## config.mk

```make
export PLATFORM = asap7
export DESIGN_NAME = ecc_encoder_stream_flat
export DESIGN_NICKNAME = d
export VERILOG_FILES = /design/src/rtl/ecc_pkg.sv /design/src/rtl/ecc_encoder_stream_if.sv /design/src/rtl/ecc_parity_gen.sv /design/src/rtl/ecc_encoder_stream.sv /design/src/flat_wrapper.sv
export SDC_FILE = /design/constraint.sdc
export NUM_CORES = 1
export LEC_CHECK = 0
export ABC_AREA = 0
export CELL_PAD_IN_SITES_DETAIL_PLACEMENT = 0
export CELL_PAD_IN_SITES_GLOBAL_PLACEMENT = 1
export CORE_MARGIN = 1
export CORE_UTILIZATION = 55
export CORNER = BC
export DETAILED_ROUTE_END_ITERATION = 7
export DONT_BUFFER_PORTS = 1
export PLACE_DENSITY_LB_ADDON = 0.25
export SLEW_MARGIN = 30
export SYNTH_ARGS = -nofsm -noshare
export SYNTH_HDL_FRONTEND = slang
export SYNTH_HIERARCHICAL = 1
export SYNTH_MINIMUM_KEEP_SIZE = 0
export SYNTH_SLANG_ARGS = --single-unit
export TNS_END_PERCENT = 50
```

## constraint.sdc

```tcl
# times in ps, capacitances in fF
create_clock -name clk -period 790 [get_ports clk]
set_input_delay 39.5 -clock clk [delete_from_list [all_inputs] [get_ports clk]]
set_output_delay 39.5 -clock clk [all_outputs]
set_load 2 [all_outputs]
```

## src/rtl/ecc_pkg.sv

```systemverilog
// Shared Hamming SEC code definition used by both the stream encoder and the corrector.
// Positions 1..N, check bit i at 2^i, data bits fill the remaining positions in ascending order.
package ecc_pkg;

    typedef enum logic {
        IDLE,
        ARMED
    } inj_state_e;

    function automatic int ecc_width(input int dw);
        int r;
        r = 0;
        for (int k = 7; k >= 1; k--) begin
            if ((1 << k) >= dw + k + 1) r = k;
        end
        return r;
    endfunction

    function automatic logic is_pow2(input int p);
        return (p > 0) && ((p & (p - 1)) == 0);
    endfunction

    // Only meaningful for non-power-of-two positions.
    function automatic int pos_to_data_idx(input int pos);
        int n;
        n = 0;
        for (int i = 0; i < 7; i++) begin
            if ((1 << i) <= pos) n++;
        end
        return pos - 1 - n;
    endfunction

    function automatic logic [63:0] ecc_data_mask(input int dw, input int chk);
        logic [63:0] m;
        int          r;
        m = '0;
        r = ecc_width(dw);
        for (int p = 3; p <= dw + r; p++) begin
            if (!is_pow2(p) && (((p >> chk) & 1) != 0))
                m = m | (64'd1 << pos_to_data_idx(p));
        end
        return m;
    endfunction

endpackage

```

## src/rtl/ecc_encoder_stream_if.sv

```systemverilog
// Input and output valid/ready streams of the ECC encoder.
// The slave modport is the encoder's view; the master modport is the surrounding logic's view.
interface ecc_encoder_stream_if #(
    parameter int DATA_WIDTH = 32
);
    import ecc_pkg::*;

    localparam int ECC_WIDTH = ecc_width(DATA_WIDTH);

    logic                  s_valid;
    logic                  s_ready;
    logic [DATA_WIDTH-1:0] s_data;
    logic                  m_valid;
    logic                  m_ready;
    logic [DATA_WIDTH-1:0] m_data;
    logic [ECC_WIDTH-1:0]  m_ecc;

    modport slave (
        input  s_valid, s_data, m_ready,
        output s_ready, m_valid, m_data, m_ecc
    );

    modport master (
        output s_valid, s_data, m_ready,
        input  s_ready, m_valid, m_data, m_ecc
    );

endinterface

```

## src/rtl/ecc_parity_gen.sv

```systemverilog
// Combinational data -> check-bit generator; each check bit is the even parity of its
// covered data bits. Also reused by the corrector for syndrome generation.
module ecc_parity_gen
    import ecc_pkg::*;
#(
    parameter  int DATA_WIDTH = 32,
    localparam int ECC_WIDTH  = ecc_width(DATA_WIDTH)
) (
    input  logic [DATA_WIDTH-1:0] data_i,
    output logic [ECC_WIDTH-1:0]  ecc_o
);

    for (genvar g = 0; g < ECC_WIDTH; g++) begin : g_chk
        localparam logic [63:0] MASK = ecc_data_mask(DATA_WIDTH, g);
        assign ecc_o[g] = ^(data_i & MASK[DATA_WIDTH-1:0]);
    end

endmodule

```

## src/rtl/ecc_encoder_stream.sv

```systemverilog
// Streaming Hamming SEC encoder: output register plus skid register, one-cycle latency,
// with a one-shot single-bit error injector applied after check-bit generation.
//   state | meaning
//   IDLE  | no injection pending
//   ARMED | next accepted word gets codeword position pos_q flipped
module ecc_encoder_stream
    import ecc_pkg::*;
#(
    parameter  int DATA_WIDTH = 32,
    parameter  int CNT_WIDTH  = 16,
    localparam int ECC_WIDTH  = ecc_width(DATA_WIDTH)
) (
    input  logic                   clk,
    input  logic                   rst,
    ecc_encoder_stream_if.slave    bus,
    input  logic                   inj_arm,
    input  logic [ECC_WIDTH-1:0]   inj_pos,
    output logic                   inj_done,
    output logic [CNT_WIDTH-1:0]   word_cnt
);

    localparam int N = DATA_WIDTH + ECC_WIDTH;

    inj_state_e              state_q, state_d;
    logic [ECC_WIDTH-1:0]    pos_q, pos_d;
    logic                    corrupt;

    logic                    ready_q, ready_d;
    logic                    out_valid_q, out_valid_d;
    logic [DATA_WIDTH-1:0]   out_data_q, out_data_d;
    logic [ECC_WIDTH-1:0]    out_ecc_q, out_ecc_d;
    logic                    skid_valid_q, skid_valid_d;
    logic [DATA_WIDTH-1:0]   skid_data_q, skid_data_d;
    logic [ECC_WIDTH-1:0]    skid_ecc_q, skid_ecc_d;
    logic [CNT_WIDTH-1:0]    cnt_q, cnt_d;

    logic                    in_fire, out_fire;
    logic [ECC_WIDTH-1:0]    ecc_raw, ecc_flip;
    logic [DATA_WIDTH-1:0]   data_flip, word_data;
    logic [ECC_WIDTH-1:0]    word_ecc;

    assign in_fire  = bus.s_valid && ready_q && !rst;
    assign out_fire = out_valid_q && bus.m_ready;

    ecc_parity_gen #(.DATA_WIDTH(DATA_WIDTH)) u_parity (
        .data_i (bus.s_data),
        .ecc_o  (ecc_raw)
    );

    always_ff @(posedge clk) begin
        if (rst) begin
            state_q <= IDLE;
            pos_q   <= '0;
        end else begin
            state_q <= state_d;
            pos_q   <= pos_d;
        end
    end

    // A re-arm while ARMED keeps the injector pending even if a word is consumed that cycle.
    always_comb begin
        state_d = state_q;
        pos_d   = pos_q;
        if (inj_arm) begin
            pos_d   = inj_pos;
            state_d = ARMED;
        end else if (state_q == ARMED && in_fire) begin
            state_d = IDLE;
        end
    end

    always_comb begin
        corrupt  = (state_q == ARMED) && in_fire;
        inj_done = corrupt;
    end

    // Out-of-range positions leave both masks empty so the word passes clean.
    always_comb begin
        data_flip = '0;
        ecc_flip  = '0;
        if (inj_pos_valid(pos_q)) begin
            if (is_pow2(int'(pos_q))) begin
                for (int i = 0; i < ECC_WIDTH; i++) begin
                    if (int'(pos_q) == (1 << i)) ecc_flip = ECC_WIDTH'(1) << i;
                end
            end else begin
                data_flip = DATA_WIDTH'(1) << pos_to_data_idx(int'(pos_q));
            end
        end
    end

    function automatic logic inj_pos_valid(input logic [ECC_WIDTH-1:0] p);
        return (p != '0) && (int'(p) <= N);
    endfunction

    assign word_data = corrupt ? (bus.s_data ^ data_flip) : bus.s_data;
    assign word_ecc  = corrupt ? (ecc_raw ^ ecc_flip) : ecc_raw;

    always_comb begin
        out_valid_d  = out_valid_q;
        out_data_d   = out_data_q;
        out_ecc_d    = out_ecc_q;
        skid_valid_d = skid_valid_q;
        skid_data_d  = skid_data_q;
        skid_ecc_d   = skid_ecc_q;
        if (!out_valid_q || out_fire) begin
            if (skid_valid_q) begin
                out_data_d   = skid_data_q;
                out_ecc_d    = skid_ecc_q;
                out_valid_d  = 1'b1;
                skid_valid_d = 1'b0;
            end else if (in_fire) begin
                out_data_d  = word_data;
                out_ecc_d   = word_ecc;
                out_valid_d = 1'b1;
            end else begin
                out_valid_d = 1'b0;
            end
        end else if (in_fire) begin
            skid_data_d  = word_data;
            skid_ecc_d   = word_ecc;
            skid_valid_d = 1'b1;
        end
        ready_d = !skid_valid_d;
        cnt_d   = (in_fire && cnt_q != '1) ? cnt_q + 1'b1 : cnt_q;
    end

    always_ff @(posedge clk) begin
        if (rst) begin
            ready_q      <= 1'b1;
            out_valid_q  <= 1'b0;
            out_data_q   <= '0;
            out_ecc_q    <= '0;
            skid_valid_q <= 1'b0;
            skid_data_q  <= '0;
            skid_ecc_q   <= '0;
            cnt_q        <= '0;
        end else begin
            ready_q      <= ready_d;
            out_valid_q  <= out_valid_d;
            out_data_q   <= out_data_d;
            out_ecc_q    <= out_ecc_d;
            skid_valid_q <= skid_valid_d;
            skid_data_q  <= skid_data_d;
            skid_ecc_q   <= skid_ecc_d;
            cnt_q        <= cnt_d;
        end
    end

    assign bus.s_ready = ready_q;
    assign bus.m_valid = out_valid_q;
    assign bus.m_data  = out_data_q;
    assign bus.m_ecc   = out_ecc_q;
    assign word_cnt    = cnt_q;

endmodule

```

## src/flat_wrapper.sv

```systemverilog
// flat-port wrapper written by rule: the top's interface ports become plain ports
module ecc_encoder_stream_flat import ecc_pkg::*;
#(
    parameter  int DATA_WIDTH = 32,
    parameter  int CNT_WIDTH  = 16,
    localparam int ECC_WIDTH  = ecc_width(DATA_WIDTH)
)
  (clk, rst, inj_arm, inj_pos, inj_done, word_cnt, bus_s_valid, bus_s_data, bus_m_ready, bus_s_ready, bus_m_valid, bus_m_data, bus_m_ecc);
  ecc_encoder_stream_if #(.DATA_WIDTH(DATA_WIDTH)) bus_i ();
  input  logic clk;
  input  logic rst;
  input  logic inj_arm;
  input  logic [ECC_WIDTH-1:0] inj_pos;
  output logic inj_done;
  output logic [CNT_WIDTH-1:0] word_cnt;
  input wire logic [$bits(bus_i.s_valid)-1:0] bus_s_valid;
  input wire logic [$bits(bus_i.s_data)-1:0] bus_s_data;
  input wire logic [$bits(bus_i.m_ready)-1:0] bus_m_ready;
  output wire logic [$bits(bus_i.s_ready)-1:0] bus_s_ready;
  output wire logic [$bits(bus_i.m_valid)-1:0] bus_m_valid;
  output wire logic [$bits(bus_i.m_data)-1:0] bus_m_data;
  output wire logic [$bits(bus_i.m_ecc)-1:0] bus_m_ecc;
  assign bus_i.s_valid = bus_s_valid;
  assign bus_i.s_data = bus_s_data;
  assign bus_i.m_ready = bus_m_ready;
  assign bus_s_ready = bus_i.s_ready;
  assign bus_m_valid = bus_i.m_valid;
  assign bus_m_data = bus_i.m_data;
  assign bus_m_ecc = bus_i.m_ecc;
  ecc_encoder_stream #(.DATA_WIDTH(DATA_WIDTH), .CNT_WIDTH(CNT_WIDTH)) u_core (.clk(clk), .rst(rst), .bus(bus_i), .inj_arm(inj_arm), .inj_pos(inj_pos), .inj_done(inj_done), .word_cnt(word_cnt));
endmodule
```

## asap7_excerpts/config.mk

```make
# From asap7/config.mk (excerpt)
# The design's config.mk overrides what is set with ?=.
export DONT_USE_CELLS          = *x1p*_ASAP7* *xp*_ASAP7*
export DONT_USE_CELLS          += SDF* ICG*
export MIN_ROUTING_LAYER       ?= M2
export MIN_CLK_ROUTING_LAYER   ?= M4
export MAX_ROUTING_LAYER       ?= M7
```

## asap7_excerpts/tech.lef

```lef
# From asap7/lef/asap7_tech_1x_201209.lef (excerpt)
LAYER M2
  TYPE ROUTING ;
  DIRECTION HORIZONTAL ;
  WIDTH 0.018 ;
  PITCH 0.045 0.036 ;
END M2
LAYER M3
  TYPE ROUTING ;
  DIRECTION VERTICAL ;
  PITCH 0.036 ;
  WIDTH 0.018 ;
END M3
LAYER M4
  TYPE ROUTING ;
  DIRECTION HORIZONTAL ;
  PITCH 0.048 ;
  WIDTH 0.024 ;
END M4
LAYER M5
  TYPE ROUTING ;
  DIRECTION VERTICAL ;
  PITCH 0.048 ;
  WIDTH 0.024 ;
END M5
LAYER M6
  TYPE ROUTING ;
  DIRECTION HORIZONTAL ;
  PITCH 0.064 ;
  WIDTH 0.032 ;
END M6
LAYER M7
  TYPE ROUTING ;
  DIRECTION VERTICAL ;
  PITCH 0.064 ;
  WIDTH 0.032 ;
  TYPE ROUTING ;
  DIRECTION VERTICAL ;
END M7
# From asap7/lef/asap7sc7p5t_28_R_1x_220121a.lef (excerpt)
SITE asap7sc7p5t
  CLASS CORE ;
  SIZE 0.054 BY 0.270 ;
END asap7sc7p5t
```

## asap7_excerpts/setRC.tcl

```tcl
# From asap7/setRC.tcl (excerpt)
# kohm/um and fF/um, for estimates until the routed wires are extracted.
set_layer_rc -layer M2 -resistance 4.62311E-02 -capacitance 1.84542E-01
set_layer_rc -layer M3 -resistance 3.63251E-02 -capacitance 1.53955E-01
set_layer_rc -layer M4 -resistance 2.03083E-02 -capacitance 1.89434E-01
set_layer_rc -layer M5 -resistance 1.93005E-02 -capacitance 1.71593E-01
set_layer_rc -layer M6 -resistance 1.18619E-02 -capacitance 1.76146E-01
set_layer_rc -layer M7 -resistance 1.25311E-02 -capacitance 1.47030E-01
set_wire_rc -signal -resistance 3.23151E-02 -capacitance 1.73323E-01
set_wire_rc -clock -resistance 5.13971E-02 -capacitance 1.44549E-01
```

## asap7_excerpts/cells.lib

```liberty
/* An excerpt, not the whole library; the values are those that the flow read. It holds, for a
   selection of cell families, the type with the most instances after synthesis of run 1. Some cells
   of the worst setup path after synthesis of run 1 are included. Delay tables are given for some
   arcs of that path, cut to the rows and columns near its slews and loads. Where several tables fit
   an arc's edges, the slowest sets its delay; tables that set no delay on this path are left out.
   The other tables are samples, cut to their first index points. Units and nominal conditions, the
   same in each file, are given once. Other cells, attributes and tables are omitted. */
/* asap7/lib/NLDM/asap7sc7p5t_AO_RVT_FF_nldm_211120.lib.gz */
library (asap7sc7p5t_AO_RVT_FF_nldm_211120) {
  delay_model : table_lookup;
  capacitive_load_unit (1,ff);
  leakage_power_unit : "1pW";
  time_unit : "1ps";
  voltage_unit : "1V";
  nom_temperature : 0;
  nom_voltage : 0.77;
  operating_conditions (PVT_0P77V_0C) {
    process : 1;
    temperature : 0;
    voltage : 0.77;
  }
  cell (AO21x1_ASAP7_75t_R) {
    area : 0.08748;
    leakage_power () {
      value : 82.0151;
    }
    pin (Y) {
      direction : output;
      function : "(A1 * A2) + (B)";
    }
    pin (A1) {
      direction : input;
      capacitance : 0.620008;
      rise_capacitance : 0.620008;
      fall_capacitance : 0.611597;
    }
    pin (A2) {
      direction : input;
      capacitance : 0.634173;
      rise_capacitance : 0.634173;
      fall_capacitance : 0.634001;
    }
    pin (B) {
      direction : input;
      capacitance : 0.634463;
      rise_capacitance : 0.626818;
      fall_capacitance : 0.634463;
    }
  }
}
/* asap7/lib/NLDM/asap7sc7p5t_INVBUF_RVT_FF_nldm_220122.lib.gz */
library (asap7sc7p5t_INVBUF_RVT_FF_nldm_211120) {
  cell (INVx1_ASAP7_75t_R) {
    area : 0.04374;
    leakage_power () {
      value : 32.6162;
    }
    pin (Y) {
      direction : output;
      function : "!A";
    }
    pin (A) {
      direction : input;
      capacitance : 0.683716;
      rise_capacitance : 0.683678;
      fall_capacitance : 0.683716;
    }
  }
}
/* asap7/lib/NLDM/asap7sc7p5t_OA_RVT_FF_nldm_211120.lib.gz */
library (asap7sc7p5t_OA_RVT_FF_nldm_211120) {
  lu_table_template (delay_template_7x7_x1) {
    variable_1 : input_net_transition;
    variable_2 : total_output_net_capacitance;
  }
  cell (OAI22x1_ASAP7_75t_R) {
    area : 0.1458;
    pin (Y) {
      direction : output;
      function : "(!A1 * !A2) + (!B1 * !B2)";
      timing () {
        related_pin : "A2";
        timing_sense : negative_unate;
        timing_type : combinational;
        when : "(!A1 * B1 * !B2)";
        cell_fall (delay_template_7x7_x1) {
          index_1 ("10, 20");
          index_2 ("0.72, 1.44");
          values ( \
            "8.39752, 9.91296", \
            "10.3828, 12.3343" \
          );
        }
      }
    }
    pin (A1) {
      direction : input;
      capacitance : 1.19764;
      rise_capacitance : 1.18129;
      fall_capacitance : 1.19764;
    }
    pin (A2) {
      direction : input;
      capacitance : 1.33519;
      rise_capacitance : 1.33519;
      fall_capacitance : 1.33423;
    }
    pin (B1) {
      direction : input;
      capacitance : 1.10439;
      rise_capacitance : 1.10301;
      fall_capacitance : 1.10439;
    }
    pin (B2) {
      direction : input;
      capacitance : 1.24926;
      rise_capacitance : 1.24926;
      fall_capacitance : 1.23281;
    }
  }
}
/* asap7/lib/NLDM/asap7sc7p5t_SIMPLE_RVT_FF_nldm_211120.lib.gz */
library (asap7sc7p5t_SIMPLE_RVT_FF_nldm_250407) {
  lu_table_template (delay_template_7x7) {
    variable_1 : input_net_transition;
    variable_2 : total_output_net_capacitance;
  }
  power_lut_template (power_template_7x7) {
    variable_1 : input_transition_time;
    variable_2 : total_output_net_capacitance;
  }
  cell (FAx1_ASAP7_75t_R) {
    area : 0.20412;
    pin (CON) {
      direction : output;
      function : "(!A * !B) + (!A * !CI) + (!B * !CI)";
      timing () {
        related_pin : "A";
        timing_sense : negative_unate;
        timing_type : combinational;
        when : "(!B * CI)";
        cell_fall (delay_template_7x7) {
          index_1 ("10, 20");
          index_2 ("0.72, 1.44, 2.88");
          values ( \
            "12.3864, 15.3753, 21.2833", \
            "14.2631, 17.4043, 23.3177" \
          );
        }
      }
    }
    pin (SN) {
      direction : output;
      function : "(A * B * !CI) + (A * !B * CI) + (!A * B * CI) + (!A * !B * !CI)";
    }
    pin (A) {
      direction : input;
      capacitance : 2.04328;
      rise_capacitance : 2.04328;
      fall_capacitance : 2.0414;
    }
    pin (B) {
      direction : input;
      capacitance : 2.24198;
      rise_capacitance : 2.23871;
      fall_capacitance : 2.24198;
    }
    pin (CI) {
      direction : input;
      capacitance : 1.65129;
      rise_capacitance : 1.64904;
      fall_capacitance : 1.65129;
    }
  }
  cell (OR4x1_ASAP7_75t_R) {
    area : 0.10206;
    pin (Y) {
      direction : output;
      function : "(A) + (B) + (C) + (D)";
      timing () {
        related_pin : "C";
        timing_sense : positive_unate;
        timing_type : combinational;
        cell_fall (delay_template_7x7) {
          index_1 ("10, 20, 40");
          index_2 ("1.44, 2.88");
          values ( \
            "28.7735, 33.4832", \
            "30.5369, 35.2469", \
            "33.6204, 38.3894" \
          );
        }
      }
    }
    pin (A) {
      direction : input;
      capacitance : 0.65693;
      rise_capacitance : 0.65693;
      fall_capacitance : 0.65538;
    }
    pin (B) {
      direction : input;
      capacitance : 0.613645;
      rise_capacitance : 0.602144;
      fall_capacitance : 0.613645;
    }
    pin (C) {
      direction : input;
      capacitance : 0.612334;
      rise_capacitance : 0.599666;
      fall_capacitance : 0.612334;
    }
    pin (D) {
      direction : input;
      capacitance : 0.630443;
      rise_capacitance : 0.61667;
      fall_capacitance : 0.630443;
    }
  }
  cell (XNOR2x1_ASAP7_75t_R) {
    area : 0.17496;
    cell_leakage_power : 147.466;
    leakage_power () {
      value : 147.466;
    }
    pin (Y) {
      direction : output;
      function : "(A * B) + (!A * !B)";
      internal_power () {
        related_pin : "B";
        rise_power (power_template_7x7) {
          index_1 ("5, 10, 20");
          index_2 ("0.72, 1.44, 2.88");
          values ( \
            "0.820771, 0.824259, 0.827765", \
            "0.810578, 0.815437, 0.819999", \
            "0.807754, 0.81038, 0.812968" \
          );
        }
      }
    }
    pin (A) {
      direction : input;
      capacitance : 1.68122;
      rise_capacitance : 1.63658;
      fall_capacitance : 1.68122;
    }
    pin (B) {
      direction : input;
      capacitance : 1.69924;
      rise_capacitance : 1.68495;
      fall_capacitance : 1.69924;
    }
  }
  cell (XNOR2x2_ASAP7_75t_R) {
    area : 0.16038;
    pin (Y) {
      direction : output;
      function : "(A * B) + (!A * !B)";
      timing () {
        related_pin : "B";
        timing_sense : negative_unate;
        timing_type : combinational;
        when : "!A";
        cell_fall (delay_template_7x7) {
          index_1 ("10, 20");
          index_2 ("1.44, 2.88, 5.76");
          values ( \
            "25.7601, 28.3497, 32.6001", \
            "27.6704, 30.2613, 34.5213" \
          );
        }
      }
    }
    pin (A) {
      direction : input;
      capacitance : 1.08224;
      rise_capacitance : 1.07583;
      fall_capacitance : 1.08224;
    }
    pin (B) {
      direction : input;
      capacitance : 1.01434;
      rise_capacitance : 1.01434;
      fall_capacitance : 0.918217;
    }
  }
}
/* asap7/lib/NLDM/asap7sc7p5t_SEQ_RVT_FF_nldm_220123.lib */
library (asap7sc7p5t_SEQ_RVT_FF_nldm_220123) {
  power_lut_template (passive_power_template_7x1) {
    variable_1 : input_transition_time;
  }
  cell (DFFHQNx1_ASAP7_75t_R) {
    area : 0.2916;
    leakage_power () {
      value : 150.698;
    }
    pin (QN) {
      direction : output;
      function : "IQN";
    }
    pin (CLK) {
      direction : input;
      capacitance : 0.52201;
      rise_capacitance : 0.517449;
      fall_capacitance : 0.52201;
      internal_power () {
        when : "(!D * !QN)";
        fall_power (passive_power_template_7x1) {
          index_1 ("5, 10");
          values ( \
            "0.729938, 0.724046" \
          );
        }
      }
    }
    pin (D) {
      direction : input;
      capacitance : 0.62135;
      rise_capacitance : 0.62135;
      fall_capacitance : 0.619256;
    }
    ff (IQN,IQNN) {
      clocked_on : "CLK";
      next_state : "!D";
    }
  }
}
```

# Use of the excerpt's cells after synthesis of run 1
# lib_cell count area_um2
set synth_cells_by_type {}
lappend synth_cells_by_type {DFFHQNx1 102 29.743}
lappend synth_cells_by_type {INVx1 76 3.324}
lappend synth_cells_by_type {XNOR2x1 50 8.748}
lappend synth_cells_by_type {AO21x1 50 4.374}
lappend synth_cells_by_type {XNOR2x2 34 5.453}
lappend synth_cells_by_type {OAI22x1 32 4.666}
lappend synth_cells_by_type {OR4x1 2 0.204}
lappend synth_cells_by_type {FAx1 1 0.204}
lappend synth_cells_by_type {{types not in the excerpt (31)} 350 35.983}
lappend synth_cells_by_type {total 697 92.700}

# Slew, load and delay along the worst setup path after synthesis of run 1
# No wires, ideal clock.
dict set report synth_path_start {
  kind {register to register}
  launch_clock_arrival_ps 0.0
}
# lib_cell pins edge_in_out input_transition_ps load_cap_fF cell_delay_ps
set synth_arcs {}
lappend synth_arcs {DFFHQNx1 {CLK -> QN} {rise -> rise} 0.0 1.89 37.2}
lappend synth_arcs {BUFx3 {A -> Y} {rise -> rise} 20.0 7.02 21.6}
lappend synth_arcs {INVx1 {A -> Y} {rise -> fall} 17.3 3.02 13.9}
lappend synth_arcs {AO21x1 {B -> Y} {fall -> fall} 18.3 0.63 17.6}
lappend synth_arcs {AO21x1 {A2 -> Y} {fall -> fall} 7.0 2.53 19.1}
lappend synth_arcs {INVx2 {A -> Y} {fall -> rise} 15.7 3.25 10.6}
lappend synth_arcs {FAx1 {A -> CON} {rise -> fall} 13.4 1.08 14.5}
lappend synth_arcs {XOR2x2 {B -> Y} {fall -> rise} 22.0 1.68 29.2}
lappend synth_arcs {XNOR2x1 {B -> Y} {rise -> rise} 10.2 2.10 17.8}
lappend synth_arcs {XNOR2x2 {B -> Y} {rise -> fall} 18.2 2.07 28.5}
lappend synth_arcs {OR4x1 {C -> Y} {fall -> fall} 10.4 2.59 32.6}
lappend synth_arcs {OR3x1 {C -> Y} {fall -> fall} 20.2 1.08 23.6}
lappend synth_arcs {XOR2x2 {B -> Y} {fall -> rise} 10.8 2.42 27.4}
lappend synth_arcs {OAI22x1 {A2 -> Y} {rise -> fall} 11.9 0.62 8.5}
dict set report synth_path_end {
  t_arrival_ps 302.2
  t_required_ps 777.9
  setup_slack_ps 475.7
}

==> results by stage, run 1 <==
Worst hold path:
- The worst min-delay path startpoint is inj_arm.
- The worst hold endpoint is u_core/pos_q[0].
- Counting instances, the worst hold path has a depth of 2.
- The class of the most critical hold timing path is input pin to flop.

Synthesis:
- In this run the cell area of the synthesized design comes to 92.7 sq um.
- The sequential cell area fraction in the yosys report is 32.1%.
- The fraction of synthesized cell area taken by the top area cell type is 32.1%.
- The per-instance average area after synthesis is 0.133 sq um.
- Among all flip-flop cells after synthesis, the most frequent one is DFFHQNx1_ASAP7_75t_R.
- The number of distinct library cells after synthesis is 39.
- Of the total synthesized cell area, the portion taken by AND, OR, NAND and NOR gates is 16.8%.
- The total of flip-flops plus latches after synthesis is 102.
- Summing the areas of all compound-gate instances in the mapped netlist gives 23.0% of the synthesized area.
- The cell count after synthesis is 697.
- By area the synthesized netlist is led by DFFHQNx1_ASAP7_75t_R 32%, XNOR2x1_ASAP7_75t_R 9.4%, XNOR2x2_ASAP7_75t_R 5.9%, OAI22x1_ASAP7_75t_R 5.0%, AO21x1_ASAP7_75t_R 4.7%.
- For this run, asynchronously set or reset flops after synthesis account for 0%.
- The synthesized design spends more area on one cell type than any other, namely DFFHQNx1_ASAP7_75t_R.
- The adder and majority cell fraction of the synthesized area is 0.362%.
- The largest family of logic cells by synthesized area is compound AO/OA/AOI/OAI gates.
- The synthesized netlist net count is 741.
- The parity-gate share of the synthesized area counting xor and xnor cells is 19.4%.
- The Yosys step of the flow raised 34 warnings.

Finish:
- Cells with a size suffix above 1 make up 30.7% of the layout.
- The library cell used most frequently in the layout, excluding fill and tap cells, is DFFHQNx1_ASAP7_75t_R.
- Measured on the finished design, the core utilization comes to 59.0%.
- The combined area of the multi-input logic cells is 55.2 sq um.
- The number of nets at the end of the flow is 743.
- The number of filler instances in the final layout is 859.
- The number of diodes added for antenna fixing is 0.
- The number of standard cells in the layout, taps in and fillers out is 798.
- The area growth from synthesis to layout is 4.31%.
- The top cell types in the final layout, fill and taps aside, are 102 x DFFHQNx1_ASAP7_75t_R, 76 x INVx1_ASAP7_75t_R, 50 x AO21x1_ASAP7_75t_R, 50 x XNOR2x1_ASAP7_75t_R, 48 x OR3x1_ASAP7_75t_R.
- The area taken by flip-flops and latches is 29.7 sq um.

Timing:
- The final clock period utilization by the worst path is 44.0%.
- Across the routed clock network, the largest skew measured is 3.57 ps.
- After layout, the minimum clock period comes to 348 ps.
- The count of final max-slew check failures is 0.
- The maximum clock frequency is 2.87 GHz.
- The number of endpoints with negative hold slack in the final report is 0.
- The final number of setup-violating endpoints is 0.
- The worst pin sits at a relative slew slack of 36.3%.
- On the final layout, the worst hold slack is 4.85 ps.
- At the pin with the least slew margin, the transition time is 204 ps.
- Setup repair after global routing left no endpoint under its margin.
- Setup total negative slack on the finished layout was measured at 0 ps.

Setup path:
- Of all nets on the critical path, the largest fanout is 12.
- The slowest stage of the critical path belongs to the cell DFFHQNx1_ASAP7_75t_R.
- At the worst endpoint, the required time is 827 ps.
- The startpoint identified for the worst register-to-register timing path is u_core/pos_q[3].
- The depth of the worst register-to-register path is 12.
- The end of the worst register-to-register path is u_core/skid_data_q[30].
- The critical path is of the flop to flop type.
- The family of cells with the greatest summed delay on the critical path is XOR/XNOR gates.
- The element type at the critical path end is a flop.
- The largest single stage delay on the critical path is 66 ps.
- The kind of start point of the critical path is a flop.
- Setup slack on the worst reg-to-reg path comes out at 442 ps.
- Traced cell by cell, the critical path runs through INVx1, AO21x1, AO21x1, INVx2, FAx1, XOR2x2, XNOR2x1, XOR2x2, AND4x1, AND3x2, XNOR2x2, AOI21x1.
- The sum of buffers and inverters on the critical path is 2.
- Data on the critical path arrives at its endpoint at 385 ps.

Routing:
- The post-detailed-route via-to-cell ratio is 7.93.
- In this run the remaining antenna-violating nets after routing total 0.
- The routed design has 2060 um of wire.
- The routed via count is 6328.
- After detailed routing, the average wire length per cell comes to 2.58 um.
- Detailed routing placed a total of 1010 um of wire on M3.
- The number of DRC violations after detailed routing is 0.
- The DRC violation total after the first TritonRoute iteration is 151.
- The sum of M4 wire segment lengths after detailed routing is 222 um.
- The first-pass iteration count of the detailed router is 4.
- The wire length on M2 is 751 um.

Place:
- After detailed placement, the design holds a cell count of 744.
- The global placer's final weighted congestion is 0.573.
- The total of buffers placed on input and output ports is 0.
- Summed over all nets, the half-perimeter wirelength after detailed placement is 1350 um.

GRT:
- The via count of the first global-routing pass is 5803.
- Global routing used 11.2% of the available tracks across all layers.
- For this run the aggregate overflow at the end of global routing stands at 0.
- The pin count of the biggest net entering global routing is 46.
- The first global-routing pass estimated 3190 um of wire.

Run status:
- The flow ran to the end, and the final reports show no timing, DRC or antenna violations.

Die:
- The initial standard-cell utilization of the core is 56.6%.
- The total core area is 164 sq um.
- The floorplan has 47 rows.
- The die is 15.0 um wide.
- The die is 15.0 um tall.
- The I/O pin count is 100.
- The die covers 224 sq um.

Clock network:
- The number of clock sinks seen by CTS is 102.
- In this run, CTS created clock tree buffers numbering 9.
- The TritonCTS clock tree is done.
- The number of setup buffers added after CTS is 0.
- The clock insertion delay at the later pin of the skew report is 50 ps.
- The master cell of the clock root buffer is BUFx4_ASAP7_75t_R.
- The clock-pin slew on the worst setup and hold paths is 22 ps.
- The maximum root-to-sink buffer count is 2.
- The H-tree was split into 3 levels.

Pwr:
- The worst ir drop on vdd is 0.00149 V.
- In this run the power density over the cells is 5170 mW/mm^2.
- The analysis attributes to cell leakage a power of 62.4 nW.

Run:
- The tool flagged a number of max-cap violations equal to 0.
state kept, by name, summed over array words and instances (netlist names):
| name | cells |
|---|---|
| u_core/bus.m_ecc | 6 |
| u_core/bus.m_valid | 1 |
| u_core/skid_ecc_q | 6 |
| u_core/bus.m_data | 32 |
| u_core/bus.s_ready | 1 |
| u_core/pos_q | 6 |
| u_core/skid_data_q | 32 |
| u_core/skid_valid_q | 1 |
| u_core/word_cnt | 16 |
| u_core/state_q | 1 |
cell families after synthesis:
group,after synthesis
compound gates,189
xor+xnor,107
fa+ha+maj,2
buf+inv,129
flops,102
simple gates,168
metal layers:
layer / global-route usage (%) / share of wire, % / up-vias
M1: - / - / 2266
M2: 25.9 / 36 / 3534
M3: 22.2 / 49 / 459
M4: 3.22 / 11 / 69
M5: 3.20 / 3.5 / 0
M6: 0 / 0 / 0
M7: 0 / 0 / -
cells in the mapped netlist (12+ instances only):
| cell type | instances |
|---|---|
| DFFHQNx1_ASAP7_75t_R | 102 |
| INVx1_ASAP7_75t_R | 76 |
| AO21x1_ASAP7_75t_R | 50 |
| XNOR2x1_ASAP7_75t_R | 50 |
| OR3x1_ASAP7_75t_R | 48 |
| OA21x2_ASAP7_75t_R | 41 |
| BUFx2_ASAP7_75t_R | 37 |
| AOI21x1_ASAP7_75t_R | 36 |
| XNOR2x2_ASAP7_75t_R | 34 |
| OAI22x1_ASAP7_75t_R | 32 |
| NAND2x1_ASAP7_75t_R | 30 |
| AND3x1_ASAP7_75t_R | 25 |
| OA211x2_ASAP7_75t_R | 20 |
| XOR2x2_ASAP7_75t_R | 18 |
| AND2x2_ASAP7_75t_R | 13 |
| AND3x2_ASAP7_75t_R | 12 |
stage by stage:
step	worst slack (ps)	instance area, sq um	power [W]
2_1_floorplan	476	92.7	0.000361
3_3_place_gp	456	91.5	0.000365
3_5_place_dp	449	91.5	0.000367
4_1_cts	444	96.3	0.000498
5_1_grt	428	96.7	0.000511
6_report	442	96.7	0.000500
power breakdown:
part           leakage, nW  switching, W  internal (W)
Clock                 1.68     0.0000694     0.0000599
Sequential            16.7    0.00000757      0.000204
Combinational         44.1     0.0000778     0.0000809
Total                 62.4      0.000155      0.000345
final cells by class:
cell class | count | area share (%)
timing repair buffer | 41 | 3.35
multi-input combinational | 466 | 57.1
clock buffer | 14 | 1.87
sequential | 102 | 30.8
clock inverter | 2 | 0.437
tap | 94 | 2.83
inverter | 79 | 3.62
timing repair:
action                    CTS  global route
hold buffers               36             0
gates resized for setup     0             0
hold endpoints to repair   76             0
how the worst max path moves through the flow:
stage                          from                      to  slack, ps  cells past startpoint
global placement    u_core/pos_q[3]   u_core/bus.m_data[12]        456                     12
CTS                 u_core/pos_q[3]  u_core/skid_data_q[30]        444                     12
finish              u_core/pos_q[3]  u_core/skid_data_q[30]        442                     12
floorplan           u_core/pos_q[3]   u_core/bus.m_data[20]        476                     13
detailed placement  u_core/pos_q[3]   u_core/bus.m_data[12]        449                     12
global route        u_core/pos_q[3]  u_core/skid_data_q[31]        428                      9
Note: power is estimated with default switching activity, not from simulation.
==> run 2, diff against run 1 <==
--- a/config.mk
+++ b/config.mk
@@ -5,11 +5,11 @@
 export SDC_FILE = /design/constraint.sdc
 export NUM_CORES = 1
 export LEC_CHECK = 0
-export ABC_AREA = 0
+export ABC_AREA = 1
 export CELL_PAD_IN_SITES_DETAIL_PLACEMENT = 0
 export CELL_PAD_IN_SITES_GLOBAL_PLACEMENT = 1
 export CORE_MARGIN = 1
-export CORE_UTILIZATION = 55
+export CORE_UTILIZATION = 45
 export CORNER = BC
 export DETAILED_ROUTE_END_ITERATION = 7
 export DONT_BUFFER_PORTS = 1
==> constraint.sdc (replaced) <==
# times in ps, capacitances in fF
create_clock -name clk -period 310 [get_ports clk]
set_input_delay 15.5 -clock clk [delete_from_list [all_inputs] [get_ports clk]]
set_output_delay 15.5 -clock clk [all_outputs]
set_load 2 [all_outputs]
==> run 2 against run 1 <==
Compared with the run above:
- the run now ends with hold timing unresolved
- critical path depth rose by 4
- global-route usage decreased by 1.6 points
- via count up 28%
- hold slack worse by 40 ps
- non-clock buffer count increased by 141
- first-iteration DRC count shrank 42%
- worst setup slack lost 430 ps
- total power grew to 3.0 times the previous value
- maximum frequency up 16%
- highest routed layer unchanged
- area after synthesis rose by 22%
==> results by stage, run 2 <==
Synthesis:
- Averaged over all synthesized cells, the footprint is 0.120 sq um.
- The most common flop cell mapped by yosys is DFFHQNx1_ASAP7_75t_R.
- After synthesis, the cell types taking the most area are DFFHQNx1_ASAP7_75t_R 26%, OA21x2_ASAP7_75t_R 9.9%, OAI21x1_ASAP7_75t_R 9.1%, NAND2x1_ASAP7_75t_R 8.9%, XOR2x2_ASAP7_75t_R 6.5%.
- The biggest area contributor in the post-synthesis netlist is DFFHQNx1_ASAP7_75t_R.
- The number of nets handed over by synthesis was 986.
- The netlist uses 32 different library cells.
- The summed instance area of the synthesized netlist is 113 sq um.
- The total number of yosys warnings is 34.
- Counting every instance in the synthesized netlist gives 942.
- The fraction of registers with async set/reset is 0%.
- In the synthesized netlist, the cells that appear most often are 164 x INVx1_ASAP7_75t_R, 115 x NAND2x1_ASAP7_75t_R, 109 x OA21x2_ASAP7_75t_R.
- The sequential cell area fraction in the yosys report is 26.4%.
- The cell with the most instances after synthesis is INVx1_ASAP7_75t_R.
- The total of flip-flops plus latches after synthesis is 102.
- The fraction of synthesized cell area taken by the top area cell type is 26.4%.

GRT:
- The via count of the first global-routing pass is 7407.
- The total track usage is 9.53%.
- After global routing the overflow that remains totals 0.
- Entering global routing, the biggest net connects 53 pins.
- The first global-routing pass estimated 3910 um of wire.

Die:
- After floorplanning, the core was divided into 58 placement rows.
- The die area is 318 sq um.
- For this configuration, the core starts out at a cell density of 45.7%.
- The die is 17.8 um tall.
- The total core area is 247 sq um.
- 100 I/O pins were placed.
- The die boundary width is 17.8 um.

Pwr:
- VDD sags by at most 0.00389 V.
- The switching power summed over all nets is 0.000537 W.
- The clock network fraction of design power is 21.9%.
- Net switching is 36.3% of the power.
- The cell internal power dissipation is 0.000943 W.
- The part of the total power dissipated in sequential elements is 35.5%.
- In this run the static leakage power is 85.9 nW.
- Dividing total power by cell area gives a power density of 11500 mW/mm^2.
- In this run, the combinational gates consume 42.6% of the power.

Finish:
- The number of diodes added for antenna fixing is 0.
- The number of nets at the end of the flow is 1133.
- At the end of the flow the core is filled with cells to 52.2%.
- From synthesis to final layout, the design area changed by 14.2%.
- Cells with a size suffix above 1 make up 39.5% of the layout.
- The count of cells in the finished layout, fillers not included, comes to 1209.
- In the layout the commonest cells are 153 x INVx1_ASAP7_75t_R, 143 x BUFx2_ASAP7_75t_R, 111 x NAND2x1_ASAP7_75t_R, 109 x OA21x2_ASAP7_75t_R, 99 x DFFHQNx1_ASAP7_75t_R.
- Leaving out fill and tap cells, the most frequent cell in the layout is INVx1_ASAP7_75t_R.
- The final instance area is 129 sq um.

Setup path:
- The maximum cell stage delay along the critical path is 52 ps.
- The family of cells with the greatest summed delay on the critical path is simple AND/OR/NAND/NOR gates.
- Setup slack on the worst reg-to-reg path comes out at 11 ps.
- The maximum net fanout on the critical path is 5.
- Traced cell by cell, the critical path runs through INVx2, OAI21x1, INVx1, OAI21x1, NOR2x1, FAx1, BUFx3, INVx2, NOR2x1, NAND2x1, BUFx3, NOR2x2, NAND3x1, NAND2x1, OA21x2, BUFx2.
- The sum of buffers and inverters on the critical path is 6.
- The critical path's slowest cell is DFFHQNx2_ASAP7_75t_R.
- At the worst endpoint, the arrival time is 347 ps.
- Data on the critical path is required at its endpoint by 358 ps.
- The element type at the critical path end is a flop.
- The kind of start point of the critical path is a flop.
- The category of the critical setup timing path is flop to flop.

Timing:
- At the pin with the least slew margin, the transition time is 115 ps.
- The final critical path takes up 96.4% of the cycle.
- Setup violations remaining at the end of the flow were counted as 0.
- The maximum clock frequency is 3.35 GHz.
- The worst slew margin relative to its limit is 64.1%.
- The final critical delay including setup and external delays is 299 ps.
- The clock skew after layout is 4.50 ps.
- The count of final max-slew check failures is 0.
- Setup repair after global routing could not meet its margin everywhere.
- The number of endpoints with negative hold slack in the final report was 32.
- The smallest hold slack is -35.1 ps.

Place:
- The number of cells after detailed placement is 1041.
- After detailed placement, the total cell area comes to 115 sq um.
- The total half-perimeter wirelength after legalization and detailed placement is 1820 um.
- The global placer's final weighted congestion is 0.556.
- The total of buffers placed on input and output ports is 0.

Routing:
- The routed design has 2500 um of wire.
- The number of DRC violations after detailed routing is 0.
- The DRC violation total after the first TritonRoute iteration is 87.
- The routed via count is 8079.
- Once detail routing completed, the nets flagged for antenna violations numbered 0.
- After detailed routing, the number of vias per cell comes to 6.68.
- Signal routing reaches up to M5.
- After detailed routing, the wire length on M2 is 1020 um.
- The sum of M3 wire segment lengths after detailed routing is 1200 um.
- After detailed routing, the M4 layer carries 201 um of wire.
- After detailed routing, the average wire length per cell comes to 2.07 um.
- The first-pass iteration count of the detailed router is 4.

Run:
- Across the run, the number of max-cap violations was 0.

Clock network:
- The TritonCTS clock tree is done.
- In this run the deepest clock path goes through 2 buffers.
- CTS saw 102 sinks.
- The number of H-tree branching levels is 3.
- After clock tree synthesis, the clock-pin slew on the worst setup and hold paths is 24 ps.
- The master cell of the clock root buffer is BUFx4_ASAP7_75t_R.
- The clock insertion delay at the later pin of the skew report is 51 ps.
- Buffers inserted during clock tree synthesis total 9.

Worst hold path:
- In this run the worst hold path is classified as input pin to flop.

Run status:
- The flow ran to the end, but the final reports show violations.
- The checks that failed: hold timing.
-- run 2: cell types whose count changed after synthesis, moves of 32 or more --
| cell | previous run | this run |
|---|---|---|
| OAI22x1_ASAP7_75t_R | 32 | 0 |
| NOR2x1_ASAP7_75t_R | 10 | 51 |
| AO21x1_ASAP7_75t_R | 50 | 15 |
| OR3x1_ASAP7_75t_R | 48 | 1 |
| INVx1_ASAP7_75t_R | 76 | 164 |
| NAND3x1_ASAP7_75t_R | 0 | 38 |
| NAND2x1_ASAP7_75t_R | 30 | 115 |
| XNOR2x1_ASAP7_75t_R | 50 | 1 |
| OA21x2_ASAP7_75t_R | 41 | 109 |
| OAI21x1_ASAP7_75t_R | 2 | 88 |
-- run 2: kinds of logic after synthesis --
group,synth area share [%]
AND/OR/NAND/NOR,24.1
adder cells (fa/ha/maj),0.181
AO/OA/AOI/OAI,27.8
buffers and inverters,10.8
flip-flops,26.4
XOR/XNOR,10.8
-- run 2: path summary, 6_finish.rpt --
path,from,to,cells after the start
worst max-delay path,u_core/pos_q[4],u_core/skid_data_q[23],16
worst min-delay path,rst,u_core/bus.m_data[4],1
worst max register to register,u_core/pos_q[4],u_core/skid_data_q[23],16
worst min register to register,u_core/word_cnt[14],u_core/word_cnt[14],2
-- run 2: area by class of cell --
cell class                 instances  area (sq um)
multi-input combinational        624          71.3
sequential                       102          29.8
clock buffer                      12          1.71
inverter                         170          7.70
tap                              116          3.38
timing repair buffer             182          14.5
clock inverter                     3         0.467
fill                            1395           118
-- run 2: repair_timing --
item	in CTS	in global routing
endpoints found under the setup margin	14	63
setup buffers	1	9
resized for setup	2	16
pin swaps	1	17
hold endpoints to repair	85	35
hold buffers	140	3
-- run 2: metal layers --
metal | vias up | global-route usage, %
M7 | - | 0
M1 | 3260 | -
M6 | 0 | 0
M4 | 69 | 2.45
M5 | 0 | 1.95
M3 | 357 | 19.1
M2 | 4393 | 22.9
-- run 2: power by group through the flow --
stage,Sequential [W],Clock (W),Combinational (W)
2_1_floorplan,0.000544,0,0.000529
3_3_place_gp,0.000545,0,0.000569
3_5_place_dp,0.000545,0,0.000570
4_1_cts,0.000525,0.000327,0.000609
5_1_grt,0.000526,0.000341,0.000658
6_report,0.000525,0.000325,0.000630
-- run 2: metrics by stage --
stage	setup TNS, ps	worst slack (ps)	hold slack (ps)	power [W]
3_5_place_dp	-18.7	-4.94	15.9	0.00111
4_1_cts	0	0.355	-37.2	0.00146
5_1_grt	-3.86	-1.64	-37.7	0.00152
2_1_floorplan	0	2.95	20.6	0.00107
3_3_place_gp	-3.75	-1.62	14.1	0.00111
6_report	0	11.1	-35.1	0.00148
-- run 2: worst register-to-register path, delay by kind of cell (launching register included) --
kind                       cells  stage delay [ps]
AOI/OAI and AO/OA              3               41
adders and majority gates      1               39
buffers and inverters          6               77
DFF                            1               52
and+or+nand+nor                6               88
==> run 3, diff against run 2 <==
--- a/config.mk
+++ b/config.mk
@@ -5,11 +5,10 @@
 export SDC_FILE = /design/constraint.sdc
 export NUM_CORES = 1
 export LEC_CHECK = 0
-export ABC_AREA = 1
 export CELL_PAD_IN_SITES_DETAIL_PLACEMENT = 0
 export CELL_PAD_IN_SITES_GLOBAL_PLACEMENT = 1
 export CORE_MARGIN = 1
-export CORE_UTILIZATION = 45
+export CORE_UTILIZATION = 46
 export CORNER = BC
 export DETAILED_ROUTE_END_ITERATION = 7
 export DONT_BUFFER_PORTS = 1
==> run 3 against run 2 <==
Compared with the run above:
- the flow now finishes without violations
- hold slack improved by 36 ps
- wire length fell by 12%
- die area fell by 18%
- clock power rose by 3%
- sequential cell count did not move
- first-iteration DRC count rose by 63%
- clock skew fell by 0.98 ps
- non-clock buffer count fell by 46
- critical path type unchanged
- largest power group is now sequential cells
==> results by stage, run 3 (synthesis results as in run 1) <==
Run status:
- The run finished with clean final reports.

Timing:
- Setup violations remaining at the end of the flow were counted as 0.
- Across all hold checks on the routed design, the worst slack comes to 1.31 ps.
- The final clock period utilization by the worst path is 98.4%.
- The worst slew margin relative to its limit is 18.1%.
- Setup total negative slack on the finished layout was measured at 0 ps.
- The count of final max-slew check failures was 0.
- The clock skew after layout is 3.52 ps.
- The smallest clock period supported by the final layout is computed as 305 ps.
- Setup repair after global routing left no endpoint under its margin.
- The maximum clock frequency is 3.28 GHz.
- The number of endpoints with negative hold slack in the final report is 0.
- The final setup slack of the worst path is 5.11 ps.
- At the pin with the least slew margin, the transition time is 262 ps.

Pwr:
- Dividing total power by cell area gives a power density of 12600 mW/mm^2.
- Across the VDD grid, the largest voltage drop is 0.00298 V.
- Power comes to 0.00131 W.
- The analysis attributes to cell leakage a power of 67.3 nW.

Routing:
- The wire length on M2 is 850 um.
- After detailed routing, no signal wire sits above M5.
- The mean routed wirelength per cell is 2.43 um.
- Dividing the detail-routed via count by the number of cells gives 7.46.
- Detailed routing inserted a total of 6736 vias.
- The first-pass iteration count of the detailed router is 4.
- The final antenna-violating net count is 0.
- The DRC violation total after the first TritonRoute iteration is 142.
- Wire segments on M4 add up to 186 um in the final route.
- After detailed routing, the M3 layer carries 1080 um of wire.
- The total length of routed wires is 2200 um.
- In the routed design, unresolved DRC markers number 0.

Clock network:
- The master cell of the clock root buffer is BUFx4_ASAP7_75t_R.
- The clock insertion delay at the later pin of the skew report is 51 ps.
- The maximum root-to-sink buffer count is 2.
- Clock tree synthesis inserted a total of 9 buffers.
- TritonCTS built the clock tree.
- After clock tree synthesis, the clock-pin slew on the worst setup and hold paths is 24 ps.
- For this design, the sink count on the clock tree is 102.
- The number of setup buffers added after CTS is 0.
- The number of H-tree branching levels is 3.

Finish:
- The most frequent standard cell in the layout excluding fill and tap cells is BUFx2_ASAP7_75t_R.
- The ratio of cells with drive above 1 in the final layout is 39.2%.
- After routing the design area is 104 sq um.
- The number of nets at the end of the flow is 838.
- The number of diodes added for antenna fixing is 0.
- Relative to the synthesized area, the layout overhead comes to 12.6%.
- The top cell types in the final layout, fill and taps aside, are 121 x BUFx2_ASAP7_75t_R, 102 x DFFHQNx1_ASAP7_75t_R, 75 x INVx1_ASAP7_75t_R, 50 x XNOR2x1_ASAP7_75t_R, 49 x AO21x1_ASAP7_75t_R.

Die:
- The I/O pin count is 100.
- The core region is 199 sq um.
- The die covers 262 sq um.
- The die span in y is 16.2 um.
- The number of core rows is 52.
- The die boundary width is 16.2 um.
- The initial standard-cell utilization of the core is 46.7%.

Setup path:
- For the worst setup path, the data arrival time is 345 ps.
- The critical path goes through INVx2, AO21x1, AO21x2, INVx2, FAx1, XOR2x2, XNOR2x1, XNOR2x2, OA211x2, AND3x1, XNOR2x2, BUFx2, OAI22x1.
- STA classifies the critical path startpoint as a flop.
- Data on the critical path is required at its endpoint by 350 ps.
- The element type at the critical path end is a flop.
- The worst setup path is of the flop to flop kind.
- In this design, the stage delay of the slowest critical-path cell is 48 ps.
- The maximum net fanout on the critical path is 4.
- The critical path's slowest cell is DFFHQNx1_ASAP7_75t_R.

GRT:
- The pin count of the biggest net entering global routing is 74.
- The via count of the first global-routing pass is 6410.
- The overflow left after global routing is 0.
- The wire length of the first global-routing pass is 3410 um.
- The total track usage is 10.3%.

Place:
- The total of buffers placed on input and output ports is 0.
- The worst setup timing slack at the placement stage is 8.91 ps.
- After detailed placement, the total cell area comes to 93.0 sq um.
- The global placer's final weighted congestion is 0.577.
- Summed over all nets, the half-perimeter wirelength after detailed placement is 1420 um.

Run:
- The max-cap violation count is 0.

Worst hold path:
- The worst hold path belongs to the class input pin to flop.
[run 3: cell count changes in the layout (fill, tap and decap cells not counted), sizes merged, moves of 45 or more]
| cell | change |
|---|---|
| BUF | -45 |
| INV | -92 |
| NAND2 | -97 |
| NOR2 | -46 |
| OA21 | -68 |
| OAI21 | -86 |
| OR3 | +48 |
| XNOR2 | +65 |
[run 3: final timing paths]
kind	startpoint	end	slack [ps]	cells after the start
worst max-delay path	u_core/pos_q[3]	u_core/bus.m_data[3]	5	13
worst min-delay path	bus_s_data[9]	u_core/bus.m_data[9]	1	5
worst max register to register	u_core/pos_q[3]	u_core/bus.m_data[3]	5	13
worst min register to register	u_core/word_cnt[9]	u_core/word_cnt[9]	40	1
[run 3: layout make-up]
type / instances / area [sq um]
inverter: 79 / 3.51
timing repair buffer: 136 / 10.4
clock buffer: 13 / 1.69
clock inverter: 3 / 0.787
fill: 1044 / 94.3
multi-input combinational: 466 / 55.3
sequential: 102 / 29.7
tap: 104 / 3.03
[run 3: critical path: cells and delay by family, from the launching register on]
kind,cells,cell delay [ps]
AO/OA/AOI/OAI,4,75
XOR/XNOR,4,97
adder cells (fa/ha/maj),1,15
buffers and inverters,3,34
flip-flops,1,48
AND/OR/NAND/NOR,1,23
[run 3: layer usage]
layer	up-vias	global-route usage [%]
M1	2464	-
M2	3780	23.9
M3	424	20.7
M4	68	2.57
M5	0	2.87
M6	0	0
M7	-	0
[run 3: through the flow]
stage / cells / utilization, %
after detailed placement: 766 / 46.8
after floorplan: 697 / -
after global placement: 766 / 46.8
after CTS: 904 / 52.6
final: 903 / 52.5
after global routing: 903 / 52.5
[run 3: timing repair]
| item | 4_1_cts | 5_1_grt |
|---|---|---|
| setup endpoints to repair | 0 | 9 |
| hold endpoints to repair | 81 | 0 |
| hold buffers | 122 | 0 |
[run 3: power by group]
group | switching, W | internal (W) | total (W) | leakage (nW)
sequential | 0.0000136 | 0.000520 | 0.000534 | 16.7
clock | 0.000185 | 0.000150 | 0.000335 | 1.72
combinational | 0.000215 | 0.000229 | 0.000444 | 48.9
